### src/rtl/eth_pkg.sv
// Shared Ethernet receive constants: framing bytes, CRC-32 parameters, FSM encoding.
package eth_pkg;

  localparam logic [7:0]  PREAMBLE_BYTE = 8'h55;
  localparam logic [7:0]  SFD_BYTE      = 8'hD5;

  localparam logic [31:0] CRC_POLY      = 32'hEDB88320;
  localparam logic [31:0] CRC_INIT      = 32'hFFFFFFFF;
  localparam logic [31:0] CRC_RESIDUE   = 32'hDEBB20E3;

  // Receive FSM encoding
  localparam logic [2:0]  StIdle  = 3'd0;
  localparam logic [2:0]  StPre   = 3'd1;
  localparam logic [2:0]  StData  = 3'd2;
  localparam logic [2:0]  StAbort = 3'd3;
  localparam logic [2:0]  StDrop  = 3'd4;

endpackage

### src/rtl/crc32_d8.sv
// Combinational reflected CRC-32 update for one byte, LSB first.
module crc32_d8
  import eth_pkg::*;
(
  input  logic [31:0] crc_in,
  input  logic [7:0]  data,
  output logic [31:0] crc_out
);

  // Fold the byte in, then shift out eight bits one at a time
  always_comb begin
    crc_out = crc_in ^ {24'h000000, data};
    for (int i = 0; i < 8; i++) begin
      crc_out = crc_out[0] ? ((crc_out >> 1) ^ CRC_POLY) : (crc_out >> 1);
    end
  end

endmodule

### src/rtl/gmii_rx_frame.sv
// GMII receive framer: strips preamble/SFD, forwards payload, withholds and checks the FCS.
module gmii_rx_frame
  import eth_pkg::*;
#(
  parameter int unsigned MAX_LEN = 1518,
  parameter int unsigned MIN_LEN = 64
) (
  input  logic        clk,
  input  logic        rst_n,
  input  logic        gmii_rx_dv,
  input  logic [7:0]  gmii_rxd,
  output logic        out_valid,
  output logic [7:0]  out_data,
  output logic        out_sof,
  output logic        out_eof,
  output logic        frame_done,
  output logic [10:0] frame_len,
  output logic        crc_ok,
  output logic        len_err
);

  localparam logic [10:0] MaxLenP1 = 11'(MAX_LEN + 1);
  localparam logic [10:0] MinLen   = 11'(MIN_LEN);
  // Five bytes of delay: the newest four are the FCS candidate at frame end
  localparam logic [10:0] LineFull = 11'd5;

  logic [2:0]      state_q, state_d;
  logic [2:0]      pcnt_q, pcnt_d;
  logic [10:0]     bcnt_q, bcnt_d, bcnt_inc;
  logic [31:0]     crc_q, crc_d, crc_next;
  logic [4:0][7:0] line_q, line_d;

  logic        valid_d, sof_d, eof_d, done_d, crc_ok_d, len_err_d;
  logic [7:0]  data_d;
  logic [10:0] len_d;

  crc32_d8 u_crc (
    .crc_in  (crc_q),
    .data    (gmii_rxd),
    .crc_out (crc_next)
  );

  assign bcnt_inc = (bcnt_q == 11'h7FF) ? bcnt_q : bcnt_q + 11'd1;

  // Next-state, counters, delay line and the next value of every registered output
  always_comb begin
    state_d   = state_q;
    pcnt_d    = pcnt_q;
    bcnt_d    = bcnt_q;
    crc_d     = crc_q;
    line_d    = line_q;
    valid_d   = 1'b0;
    data_d    = 8'h00;
    sof_d     = 1'b0;
    eof_d     = 1'b0;
    done_d    = 1'b0;
    len_d     = 11'd0;
    crc_ok_d  = 1'b0;
    len_err_d = 1'b0;

    case (state_q)
      StIdle: begin
        if (gmii_rx_dv) begin
          if (gmii_rxd == PREAMBLE_BYTE) begin
            state_d = StPre;
            pcnt_d  = 3'd1;
          end else begin
            state_d = StDrop;
          end
        end
      end

      StPre: begin
        if (!gmii_rx_dv) begin
          state_d = StIdle;
        end else if (gmii_rxd == PREAMBLE_BYTE) begin
          pcnt_d = (pcnt_q == 3'd7) ? pcnt_q : pcnt_q + 3'd1;
        end else if (gmii_rxd == SFD_BYTE) begin
          state_d = StData;
          crc_d   = CRC_INIT;
          bcnt_d  = 11'd0;
        end else begin
          state_d = StDrop;
        end
      end

      StData: begin
        if (gmii_rx_dv) begin
          crc_d  = crc_next;
          bcnt_d = bcnt_inc;
          line_d = {line_q[3:0], gmii_rxd};
          if (bcnt_q >= LineFull) begin
            valid_d = 1'b1;
            data_d  = line_q[4];
            sof_d   = (bcnt_q == LineFull);
          end
          if (bcnt_inc == MaxLenP1) begin
            state_d = StAbort;
          end
        end else begin
          // Frame end: oldest byte is the last payload byte, the rest is FCS
          if (bcnt_q >= LineFull) begin
            valid_d = 1'b1;
            data_d  = line_q[4];
            sof_d   = (bcnt_q == LineFull);
            eof_d   = 1'b1;
          end
          done_d    = 1'b1;
          len_d     = bcnt_q;
          crc_ok_d  = (crc_q == CRC_RESIDUE);
          len_err_d = (bcnt_q < MinLen);
          line_d    = '0;
          state_d   = StIdle;
        end
      end

      StAbort: begin
        if (!gmii_rx_dv) begin
          done_d    = 1'b1;
          len_d     = bcnt_q;
          len_err_d = 1'b1;
          line_d    = '0;
          state_d   = StIdle;
        end
      end

      StDrop: begin
        if (!gmii_rx_dv) begin
          state_d = StIdle;
        end
      end

      default: state_d = StIdle;
    endcase
  end

  // State, CRC and delay-line registers
  always_ff @(posedge clk or negedge rst_n) begin
    if (!rst_n) begin
      state_q <= StIdle;
      pcnt_q  <= 3'd0;
      bcnt_q  <= 11'd0;
      crc_q   <= CRC_INIT;
      line_q  <= '0;
    end else begin
      state_q <= state_d;
      pcnt_q  <= pcnt_d;
      bcnt_q  <= bcnt_d;
      crc_q   <= crc_d;
      line_q  <= line_d;
    end
  end

  // Registered outputs
  always_ff @(posedge clk or negedge rst_n) begin
    if (!rst_n) begin
      out_valid  <= 1'b0;
      out_data   <= 8'h00;
      out_sof    <= 1'b0;
      out_eof    <= 1'b0;
      frame_done <= 1'b0;
      frame_len  <= 11'd0;
      crc_ok     <= 1'b0;
      len_err    <= 1'b0;
    end else begin
      out_valid  <= valid_d;
      out_data   <= data_d;
      out_sof    <= sof_d;
      out_eof    <= eof_d;
      frame_done <= done_d;
      frame_len  <= len_d;
      crc_ok     <= crc_ok_d;
      len_err    <= len_err_d;
    end
  end

endmodule

### config.mk
export PLATFORM = asap7
export DESIGN_NAME = gmii_rx_frame
export DESIGN_NICKNAME = d
export VERILOG_FILES = /design/src/rtl/eth_pkg.sv /design/src/rtl/crc32_d8.sv /design/src/rtl/gmii_rx_frame.sv
export SDC_FILE = /design/constraint.sdc
export NUM_CORES = 1
export LEC_CHECK = 0
export BUFFER_PORTS_ARGS = -buffer_cell BUFx4_ASAP7_75t_R
export CORE_MARGIN = 0.75
export CORE_UTILIZATION = 51
export CORNER = BC
export CTS_CLUSTER_SIZE = 25
export DETAILED_ROUTE_END_ITERATION = 6
export PLACE_DENSITY = 0.71
export SKIP_CTS_REPAIR_TIMING = 1
export SLEW_MARGIN = 20
export SYNTH_ARGS = -nofsm -noshare
export SYNTH_HDL_FRONTEND = slang
export SYNTH_SLANG_ARGS = --single-unit
### constraint.sdc
# times in ps, capacitances in fF
create_clock -name clk -period 219 [get_ports clk]
set_clock_uncertainty 20 [all_clocks]
set_input_delay 0 -clock clk [delete_from_list [all_inputs] [get_ports clk]]
set_output_delay 0 -clock clk [all_outputs]
set_load 3 [all_outputs]
== Word level (Yosys, flattened, before mapping) ==
Cells that the tools add are included.

* Eq/ne operators: 19
* Reductions and logical operators: 8
* Bitwise operators: 9
* $lt $le $gt $ge: 2
* $add $sub $neg: 1
* Muxes and demuxes: 47

{| class="wikitable"
|+ Operators with widths
! kind !! number
|-
| $mux W32 || 12
|-
| $not A13 Y14 || 8
|-
| $mux W40 || 2
|-
| $pmux W40 S2 || 1
|-
| $mux W11 || 7
|-
| $pmux W32 S2 || 1
|-
| $eq A32 B32 Y1 const B || 1
|-
| $xor A32 B8 Y32 || 1
|-
| $mux W3 || 8
|-
| $eq A11 B11 Y1 const B || 2
|-
| $pmux W11 S2 || 1
|-
| $mux W8 || 2
|-
| $ne A2 B2 Y1 const B || 7
|-
| $pmux W3 S4 || 1
|-
| $add A11 B1 Y11 const B || 1
|-
| $eq A11 B3 Y1 const B || 1
|-
| $ge A11 B3 Y1 const B || 1
|-
| $lt A11 B7 Y1 const B || 1
|-
| $mux W1 || 11
|-
| $eq A8 B7 Y1 const B || 1
|-
| $eq A8 B8 Y1 const B || 1
|-
| $eq A3 B2 Y1 const B || 2
|-
| $ne A3 B3 Y1 const B || 2
|-
| $reduce_and A5 Y1 || 1
|-
| other kinds (8) || 10
|}

* Logic and storage cells: 102
* Register bits after elaboration: 111

== Depth between registers and ports, before layout ==
Gate-level depths: netlist of run 1.

* Depth after elaboration: 19
* Gate-level depth with buffers: 8
* Gate-level depth less buffers: 6

== By module ==
A second synthesis of run 1 with hierarchy kept.

* Cell total of the unflattened synthesis: 519
* Area, all modules: 84.360 sq um

{| class="wikitable"
|+ By module, submodules not included
! module !! cells an instance !! area each (sq um) !! times used
|-
| gmii_rx_frame || 445 || 72.623 || 1
|-
| crc32_d8 || 74 || 11.737 || 1
|}

== Least setup slack after synthesis of run 1 ==
No wires, ideal clock.

* Path kind: register to register
* Start point: register bcnt_q[2]
* End point: register state_q[0]
* Clock period less this slack: 249.0 ps
* Buffers on the path: 1
* Data required time: 184.3 ps
* Path slack: -30.0 ps
* Cell stages (with the launch flop): 8
* Arrival time: 214.4 ps
* Cell sequence: DFFASRHQNx1 -> OR5x1 -> OR3x1 -> BUFx6f -> OR2x6 -> OA211x2 -> NOR3x1 -> OA21x2

* Cells in the longest elaborated chain, start to end: 5
* Elaborated cells on any way between the ends: 6
* Classes of those cells: add/sub: 1; eq/ne: 3; mux: 1; reduce/logical: 1

{| class="wikitable"
|+ RTL lines
! what !! RTL line !! RTL
|-
| from (decl) || gmii_rx_frame.sv:29 || <nowiki>logic [10:0] bcnt_q, bcnt_d, bcnt_inc;</nowiki>
|-
| from (signal assigned) || gmii_rx_frame.sv:148 || <nowiki>bcnt_q <= bcnt_d;</nowiki>
|-
| $add A11 B1 Y11 or $eq A11 B11 Y1 (tied branches) || gmii_rx_frame.sv:43 || <nowiki>assign bcnt_inc = (bcnt_q == 11'h7FF) ? bcnt_q : bcnt_q + 11'd1;</nowiki>
|-
| $mux W11 (*) || gmii_rx_frame.sv:43 ||
|-
| $eq A11 B11 Y1 (*) || gmii_rx_frame.sv:97 || <nowiki>if (bcnt_inc == MaxLenP1) begin</nowiki>
|-
| $ne A3 B3 Y1 (no line) (*) || -- ||
|-
| $reduce_and A4 Y1 (no line) (*) || -- ||
|-
| to (signal assigned) || gmii_rx_frame.sv:140 || <nowiki>state_q <= StIdle;</nowiki>
|-
| to (signal assigned) || gmii_rx_frame.sv:146 || <nowiki>state_q <= state_d;</nowiki>
|-
| to (decl) || gmii_rx_frame.sv:27 || <nowiki>logic [2:0] state_q, state_d;</nowiki>
|}

Every way passes the cells marked *; elsewhere a longest branch is shown, timed or not.
A chain may end at the register's enable or synchronous reset.

== Worst setup path after layout of run 1 ==
* Start point: register crc_q[1]
* End point: register crc_q[23]

* Cells in the longest elaborated chain, start to end: 15

{| class="wikitable"
|+ RTL lines
! what !! RTL line !! RTL
|-
| from (decl) || gmii_rx_frame.sv:30 || <nowiki>logic [31:0] crc_q, crc_d, crc_next;</nowiki>
|-
| from (signal assigned) || gmii_rx_frame.sv:149 || <nowiki>crc_q <= crc_d;</nowiki>
|-
| $xor A32 B8 Y32 (*) || crc32_d8.sv:12 || <nowiki>crc_out = crc_in ^ {24'h000000, data};</nowiki>
|-
| $mux W32 (*) (3 in a row) || crc32_d8.sv:14 || <nowiki>crc_out = crc_out[0] ? ((crc_out >> 1) ^ CRC_POLY) : (crc_out >> 1);</nowiki>
|-
| $not A13 Y14 (no line) || -- ||
|-
| $mux W32 (*) || crc32_d8.sv:14 ||
|-
| $not A13 Y14 (no line) || -- ||
|-
| $mux W32 (*) (2 in a row) || crc32_d8.sv:14 ||
|-
| $not A13 Y14 (no line) || -- ||
|-
| $mux W32 (*) || crc32_d8.sv:14 ||
|-
| $not A13 Y14 (no line) || -- ||
|-
| $mux W32 (*) || crc32_d8.sv:14 ||
|-
| $mux W32 (*) || gmii_rx_frame.sv:88 || <nowiki>if (gmii_rx_dv) begin</nowiki>
|-
| $pmux W32 S2 (*) || gmii_rx_frame.sv:61 || <nowiki>case (state_q)</nowiki>
|}

Every way passes the cells marked *; elsewhere a longest branch is shown, timed or not. The select of a mux whose other input is x is not followed.

==> reports/qor.yml, run 1 <==
cp-end-kind: "register"
die_w_um: 14.1
worst_setup_path_start_kind: "register"
post_synth_xor_area_fraction_pct: 14.6
route.detailed.drc: 0
fmax_mhz: 4420
synth_fa_ha_area_share_pct: 0
ff2ff_setup_slack_ps: -7
clock_path_buffers: 2
cts-htree-levels: 3
first_iter_violations: 118
synth_cell_types: 29
fin_nets: 730
p_sw_share_pct: 37.7
seq_power_share_pct: 25.4
cell_internal_pwr_mw: 2.49
fin_crit_ps: 226
path_clk_slew_ps: 25
netlist_instances: 471
initial_core_util_pct: 52.1
power_mw: 4.00
routed_wl_mm: 1.55
vias: 5473
ys_async_sr_fraction_pct: 100
status: "complete, but fails checks"
cp_data_arrival_time_ps: 245
setup_ws_ps: -7.25
p_sw_mw: 1.51
top_level_ports: 36
rr_worst_depth: 6
regArea_um2: 42.1
num_antenna_cells: 0
use_m2_pct: 22.5
ys_ff_latch: 111
worst-path-max-fanout: 3
critical_path_class: "reg -> reg"
dp.final_hpwl_mm: 1.09
vias_per_cell: 6.71
hold_class: "in -> async"
antenna_left: 0
rows: 46
peakVddDrop_uv: 14800
dr.pass1.iters: 4
rsz0062_at_grt: "yes"
clk_latency_ps: 51
m3_usage_pct: 20.1
synth_ff_type: "DFFASRHQNx1"
max_stage_delay_ps: 48
final_cell_mix: "DFFASRHQNx1 (111), TIEHIx1 (111), INVx1 (59), XNOR2x2 (59), BUFx3 (54)"
cap_violations: 0
grt_usage_pct: 9.62
cp_slowest_cell: "DFFASRHQNx1"
busiest_layer: "M2"
gp_congestion: 0.567
clkSinkCount: 111
synth-simple-area-share_pct: 10.4
finalSetupViolCount: 31
cts_tree: "done"
cts_buffers: 9
failed_checks: "setup timing"
core_area_um2: 156
m3_length_um: 814
rr_endpoint: "crc_q[23]"
drv_slew: 0
clockPowerShare_pct: 10.2
synth_compound_gate_area_share_pct: 17.5
io_buffer_count: 35
die_y_um: 14.1
seq_area_frac_synth_pct: 51.6
r2r_start: "crc_q[1]"
dieArea_um2: 200
max_slew_margin_pct: 61.8
multi_input_area_um2: 34.8
hold_viol: 0
hold_slack_ps: 3.30
avgSynthCellArea_um2: 0.173
cts-root-buf: "BUFx4"
worst_pin_slew_ps: 122
grt_remaining_overflow: 0
drive_gt1_share_pct: 37.2
grt_pass1_vias: 4858
grt_use_m4_pct: 1.80
period_share_pct: 103
combinationalPowerShare_pct: 64.4
m2_length_um: 558
wl_m4_um: 149
grt_pass1_wl_mm: 2.41
netlist_area_um2: 81.5
wire_per_inst_um: 1.90
cellLeakagePower_nw: 54.0
yosys_warnings: 1
fillCellCount: 777
worstPathCellList: "XNOR2x2, XNOR2x2, XOR2x2, XOR2x2, AO21x1, AND4x1"
grt_max_degree: 61
powerDensity_nw_per_um2: 38700
synth_comb_area_leader: "compound AO/OA/AOI/OAI gates"
area_growth_syn_to_layout_pct: 26.8
required_ps: 238
[registers in the layout, summed over array words and instances (netlist names)]
register	count
out_valid	1
crc_ok	1
out_sof	1
out_data	8
len_err	1
bcnt_q	11
frame_len	11
crc_q	32
out_eof	1
line_q	40
frame_done	1
state_q	3
[critical path, delay by kind of cell, from the launching register on]
family / cells / cell delay, ps
AOI/OAI and AO/OA: 1 / 12
and+or+nand+nor: 1 / 22
DFF: 1 / 48
xor gates and xnor gates: 4 / 111
[per-stage QoR]
stage / util (%) / setup TNS (ps) / setup slack, ps / instances / instance area, um2
finish: 66.1 / -88.3 / -7.25 / 816 / 103
CTS: 63.3 / -57.9 / -7.24 / 759 / 98.9
floorplan: - / -269 / -30.0 / 581 / 86.8
detailed placement: 62.0 / -12.8 / -2.64 / 743 / 96.8
global placement: 62.0 / 0 / 0.881 / 743 / 96.8
global route: 66.1 / -252 / -11.9 / 816 / 103
[cell type report]
cell class | count | share of cell area [%]
repair buffers | 153 | 13.8
clock buffers | 10 | 0.959
well taps | 92 | 2.60
clock inverters | 6 | 1.03
tie cells | 111 | 4.70
inverters | 60 | 2.55
flip-flops and latches | 111 | 40.7
multi-input cells | 273 | 33.6
[worst max path at each step]
stage                          from    endpoint  slack [ps]  cells after the start
after floorplan           bcnt_q[2]  state_q[0]         -30                      7
after global placement     crc_q[0]   crc_q[22]         0.9                      6
after detailed placement   crc_q[1]   crc_q[20]          -3                      6
after CTS                  crc_q[6]   crc_q[19]          -7                      6
after global routing      bcnt_q[3]  state_q[0]         -12                      6
final                      crc_q[1]   crc_q[23]          -7                      6
[kinds of logic after synthesis]
group | after synthesis
XOR/XNOR | 74
AND/OR/NAND/NOR | 88
other | 1
AO/OA/AOI/OAI | 111
buffers and inverters | 86
flip-flops | 111
[Yosys cell counts, types with 3 or more instances]
master	number	share of area, %
DFFASRHQNx1	111	52
INVx1	60	3.2
XNOR2x2	59	12
OAI22x1	35	6.3
NOR2x1	31	3.3
AOI22x1	30	5.4
BUFx2	18	1.6
AO21x1	15	1.6
XOR2x2	15	3.0
OA21x2	12	1.5
OR4x1	12	1.5
OR3x1	11	1.2
AO32x1	9	1.3
NAND2x1	7	0.75
OR5x1	7	1.0
AND4x1	6	0.75
BUFx3	6	0.64
AOI21x1	5	0.72
AND3x1	3	0.32
OAI21x1	3	0.43
[per-layer routing]
| layer | share of wire [%] | vias to the layer above |
|---|---|---|
| M1 | - | 1993 |
| M4 | 9.6 | 33 |
| M6 | 0 | 0 |
| M3 | 52 | 388 |
| M7 | 0 | - |
| M5 | 1.9 | 0 |
| M2 | 36 | 3059 |
[power groups by stage]
stage               Clock [mW]  Combinational (mW)  Sequential, mW
floorplan                    0                2.03            1.04
global placement             0                2.46            1.03
detailed placement           0                2.49            1.03
CTS                      0.413                2.50            1.01
global route             0.435                2.66            1.03
finish                   0.410                2.58            1.01
No activity file was read; power rests on OpenSTA's default activity.
==> inputs of run 2 (changes only) <==
--- a/config.mk
+++ b/config.mk
@@ -12,6 +12,7 @@
 export CTS_CLUSTER_SIZE = 25
 export DETAILED_ROUTE_END_ITERATION = 6
 export PLACE_DENSITY = 0.71
+export RECOVER_POWER = 100
 export SKIP_CTS_REPAIR_TIMING = 1
 export SLEW_MARGIN = 20
 export SYNTH_ARGS = -nofsm -noshare
==> reports/qor.yml, run 2 (synthesis gave the netlist of run 1 again) <==
cts-htree-levels: 3  # unchanged
rr_endpoint: "crc_q[23]"  # unchanged
route.detailed.drc: 0  # unchanged
fmax_mhz: 4420  # about the same
fin_nets: 730  # unchanged
die_w_um: 14.1  # unchanged
grt_usage_pct: 9.62  # unchanged
top_regs: "line_q x40, crc_q x32"  # unchanged
cp_data_arrival_time_ps: 245  # about the same
drv_slew: 0  # unchanged
grt_remaining_overflow: 0  # unchanged
clk_latency_ps: 51  # about the same
dieArea_um2: 200  # unchanged
cts_tree: "done"  # unchanged
first_iter_violations: 126  # was 118
final_cell_mix: "DFFASRHQNx1 (111), TIEHIx1 (111), INVx1 (60)"  # was DFFASRHQNx1 (111), TIEHIx1 (111), INVx1 (59), XNOR2x2 (59), BUFx3 (54)
m2_length_um: 554  # was 558 um
hold_class: "in -> async"  # unchanged
grt_max_degree: 61  # unchanged
max_slew_margin_pct: 39.9  # was 61.8%
required_ps: 238  # about the same
ff2ff_setup_slack_ps: -7  # about the same
largest_register: "line_q"  # unchanged
hold_viol: 0  # unchanged
cellLeakagePower_nw: 53.5  # was 54.0 nW
wire_per_inst_um: 1.90  # about the same
worst_setup_path_start_kind: "register"  # unchanged
vias_per_cell: 6.78  # was 6.71
die_y_um: 14.1  # unchanged
powerDensity_nw_per_um2: 38800  # was 38,700 nW/um2
num_antenna_cells: 0  # unchanged
dp.final_hpwl_mm: 1.09  # unchanged
fin_tns_setup_ps: -125  # was -88.3 ps
area_growth_syn_to_layout_pct: 26.5  # was 26.8%
worst_pin_slew_ps: 192  # was 122 ps
cp-end-kind: "register"  # unchanged
setup_ws_ps: -7.23  # was -7.25 ps
power_mw: 4.00  # about the same
peakVddDrop_uv: 14700  # was 14,800 uV
gp_congestion: 0.567  # unchanged
vias: 5530  # was 5,473
rsz0062_at_grt: "yes"  # unchanged
path_clk_slew_ps: 25  # about the same
dr.pass1.iters: 4  # unchanged
io_buffer_count: 35  # unchanged
rows: 46  # unchanged
initial_core_util_pct: 52.1  # unchanged
hold_slack_ps: 1.90  # was 3.30 ps
antenna_left: 0  # unchanged
failed_checks: "setup timing"  # unchanged
status: "complete, but fails checks"  # unchanged
cts_buffers: 9  # unchanged
top_level_ports: 36  # unchanged
finalSetupViolCount: 47  # was 31
cap_violations: 0  # unchanged
fin_crit_ps: 226  # about the same
grt_pass1_vias: 4858  # unchanged
routed_wl_mm: 1.55  # about the same
wl_m4_um: 152  # was 149 um
critical_path_class: "reg -> reg"  # unchanged
core_area_um2: 156  # unchanged
period_share_pct: 103  # about the same
cp-startpoint: "crc_q[1]"  # unchanged
rr_worst_depth: 6  # unchanged
r2r_start: "crc_q[1]"  # unchanged
m3_length_um: 816  # was 814 um
clkSinkCount: 111  # unchanged
worst-path-max-fanout: 3  # unchanged
drive_gt1_share_pct: 37.0  # was 37.2%
largest_reg_flops: 40  # unchanged
clock_path_buffers: 2  # unchanged
cts-root-buf: "BUFx4"  # unchanged
fillCellCount: 784  # was 777
grt_pass1_wl_mm: 2.41  # unchanged
==> run 2: cell count changes in the layout (fill, tap and decap cells not counted) <==
cell    change
INVx1       +1
BUFx2       +5
BUFx4f      +1
INVx2       -1
BUFx6f      -4
BUFx3       -2
==> run 2: worst max-delay path: stages, from the launching register on <==
cell and delay, ps:
DFFASRHQNx1 48, XNOR2x2 28, XNOR2x2 28, XOR2x2 28, XOR2x2 27, AO21x1 12
AND4x1 22
==> run 2: how the worst max path moves through the flow <==
stage	to	slack, ps	cells past startpoint
floorplan	state_q[0]	-30	7
global placement	crc_q[22]	0.9	6
detailed placement	crc_q[20]	-3	6
CTS	crc_q[19]	-7	6
global route	state_q[0]	-12	6
finish	crc_q[23]	-7	6
==> run 2: final cells by class <==
cell class / count / area [um2] / share of cell area, %
repair buffers: 153 / 14.0 / 13.6
clock buffers: 10 / 0.991 / 0.962
multi-input cells: 273 / 34.8 / 33.7
tie cells: 111 / 4.86 / 4.71
inverters: 60 / 2.62 / 2.55
flip-flops and latches: 111 / 42.1 / 40.8
clock inverters: 6 / 1.06 / 1.03
well taps: 92 / 2.68 / 2.60
==> run 2: stage by stage <==
| stage | instance area (um2) | cells | util, % | worst slack, ps |
|---|---|---|---|---|
| 6_report | 103 | 816 | 65.9 | -7.23 |
| 3_5_place_dp | 96.8 | 743 | 62.0 | -2.64 |
| 4_1_cts | 98.9 | 759 | 63.3 | -7.24 |
| 5_1_grt | 103 | 816 | 65.9 | -11.9 |
| 2_1_floorplan | 86.8 | 581 | - | -30.0 |
| 3_3_place_gp | 96.8 | 743 | 62.0 | 0.881 |
==> run 2: where the power goes <==
group          switching, mW  total (mW)  leakage (nW)  internal (mW)
registers              0.169        1.01          12.0          0.845
clock network          0.280       0.410          1.24          0.130
logic                   1.06        2.57          40.2           1.51
==> run 2: per-layer routing <==
layer | part of all wire [%] | vias to the layer above | GRT usage [%]
M5 | 1.9 | 0 | 2.81
M1 | - | 1993 | -
M2 | 36 | 3102 | 22.5
M6 | 0 | 0 | 0
M4 | 9.8 | 35 | 1.80
M3 | 53 | 400 | 20.1
M7 | 0 | - | 0
==> inputs of run 3 (changes only) <==
--- a/config.mk
+++ b/config.mk
@@ -12,7 +12,7 @@
 export CTS_CLUSTER_SIZE = 25
 export DETAILED_ROUTE_END_ITERATION = 6
 export PLACE_DENSITY = 0.71
-export RECOVER_POWER = 100
+export RECOVER_POWER = 50
 export SKIP_CTS_REPAIR_TIMING = 1
 export SLEW_MARGIN = 20
 export SYNTH_ARGS = -nofsm -noshare
==> reports/qor.yml, run 3 (synthesis gave the netlist of run 1 again) <==
status: "complete, but fails checks"  # unchanged
failed_checks: "setup timing"  # unchanged
drive_gt1_share_pct: 37.2  # was 37.0%
crit_family: "XOR/XNOR gates"  # unchanged
num_antenna_cells: 0  # unchanged
routed_wl_mm: 1.55  # about the same
dieArea_um2: 200  # unchanged
initial_core_util_pct: 52.1  # unchanged
ff2ff_setup_slack_ps: -7  # about the same
gp_congestion: 0.567  # unchanged
worstPathCellList: "XNOR2x2, XNOR2x2, XOR2x2, XOR2x2, AO21x1, AND4x1"  # unchanged
cellLeakagePower_nw: 53.8  # was 53.5 nW
power_mw: 4.00  # about the same
rr_worst_depth: 6  # unchanged
cp.depth: 6  # unchanged
r2r_start: "crc_q[1]"  # unchanged
grt_remaining_overflow: 0  # unchanged
cts_buffers: 9  # unchanged
grt_usage_pct: 9.62  # unchanged
route.detailed.drc: 0  # unchanged
powerDensity_nw_per_um2: 38800  # about the same
cts_tree: "done"  # unchanged
core_area_um2: 156  # unchanged
cp_slowest_cell: "DFFASRHQNx1"  # unchanged
peakVddDrop_uv: 14800  # was 14,700 uV
dp.final_hpwl_mm: 1.09  # unchanged
top_regs: "line_q x40, crc_q x32"  # unchanged
grt_pass1_wl_mm: 2.41  # unchanged
wire_per_inst_um: 1.90  # about the same
vias: 5470  # was 5,530
grt_pass1_vias: 4858  # unchanged
drv_slew: 0  # unchanged
die_y_um: 14.1  # unchanged
max_stage_delay_ps: 48  # about the same
worst-path-max-fanout: 3  # unchanged
rows: 46  # unchanged
fin_util_pct: 66.0  # was 65.9%
setup_ws_ps: -7.25  # was -7.23 ps
finalSetupViolCount: 31  # was 47
period_share_pct: 103  # about the same
worst_pin_slew_ps: 191  # was 192 ps
cp_data_arrival_time_ps: 245  # about the same
antenna_left: 0  # unchanged
hold_class: "in -> async"  # unchanged
path_buf_inv: 0  # unchanged
final_cell_mix: "DFFASRHQNx1 (111), TIEHIx1 (111), INVx1 (59), XNOR2x2 (59), BUFx3 (54)"  # was DFFASRHQNx1 (111), TIEHIx1 (111), INVx1 (60)
worst_setup_path_start_kind: "register"  # unchanged
rsz0062_at_grt: "yes"  # unchanged
critical_path_class: "reg -> reg"  # unchanged
vias_per_cell: 6.70  # was 6.78
fin_nets: 730  # unchanged
cp-endpoint: "crc_q[23]"  # unchanged
io_buffer_count: 35  # unchanged
required_ps: 238  # about the same
area_growth_syn_to_layout_pct: 26.6  # was 26.5%
hold_viol: 0  # unchanged
rr_endpoint: "crc_q[23]"  # unchanged
clk_latency_ps: 51  # about the same
clkSinkCount: 111  # unchanged
top_level_ports: 36  # unchanged
largest_register: "line_q"  # unchanged
path_clk_slew_ps: 25  # about the same
dr.pass1.iters: 4  # unchanged
fmax_mhz: 4420  # about the same
largest_reg_flops: 40  # unchanged
cap_violations: 0  # unchanged
cts-root-buf: "BUFx4"  # unchanged
grt_max_degree: 61  # unchanged
cp-end-kind: "register"  # unchanged
cts-htree-levels: 3  # unchanged
die_w_um: 14.1  # unchanged
clock_path_buffers: 2  # unchanged
fillCellCount: 780  # was 784
first_iter_violations: 120  # was 126
fin_crit_ps: 226  # about the same
max_slew_margin_pct: 40.3  # was 39.9%
cp-startpoint: "crc_q[1]"  # unchanged
## run 3: cell count changes in the layout (fill, tap and decap cells not counted)
cell    delta
BUFx2      -3
INVx1      -1
BUFx3      +2
INVx2      +1
BUFx6f     +2
BUFx4f     -1
## run 3: power breakdown
group,switching [mW],internal [mW],leakage [nW]
Combinational,1.06,1.52,40.5
Sequential,0.170,0.845,12.0
Clock,0.280,0.130,1.24
## run 3: through the flow
stage / setup TNS [ps] / setup WS (ps) / area [um2] / hold slack (ps) / instances
6_report: -88.3 / -7.25 / 103 / 1.59 / 816
5_1_grt: -252 / -11.9 / 103 / 1.41 / 816
4_1_cts: -57.9 / -7.24 / 98.9 / -65.4 / 759
3_5_place_dp: -12.8 / -2.64 / 96.8 / -8.49 / 743
3_3_place_gp: 0 / 0.881 / 96.8 / -8.79 / 743
2_1_floorplan: -269 / -30.0 / 86.8 / -45.8 / 581
## run 3: routing by layer
metal  routed length (um)  vias to the layer above  share of wire, %  global-route usage, %
M6                      0                        0                 0                      0
M2                    557                     3056                36                   22.5
M1                      -                     1993                 -                      -
M5                     30                        0               1.9                   2.81
M3                    814                      388                52                   20.1
M7                      0                        -                 0                      0
M4                    150                       33               9.7                   1.80
## run 3: final cells by class
cell class / instances / area [um2] / area share [%]
sequential: 111 / 42.1 / 40.8
multi-input combinational: 273 / 34.8 / 33.7
timing repair buffer: 153 / 14.1 / 13.7
tie: 111 / 4.86 / 4.70
tap: 92 / 2.68 / 2.60
inverter: 60 / 2.64 / 2.56
clock inverter: 6 / 1.06 / 1.03
clock buffer: 10 / 0.991 / 0.961
## run 3: worst min path at each step
| stage | endpoint |
|---|---|
| after floorplan | crc_q[0] |
| after global placement | line_q[22] |
| after detailed placement | line_q[22] |
| after CTS | line_q[22] |
| after global routing | line_q[22] |
| final | line_q[22] |
## run 3: worst register-to-register path, stage by stage, from the launching register on
cell and delay (ps):
DFFASRHQNx1 48, XNOR2x2 28, XNOR2x2 28, XOR2x2 29, XOR2x2 27, AO21x1 12
AND4x1 22
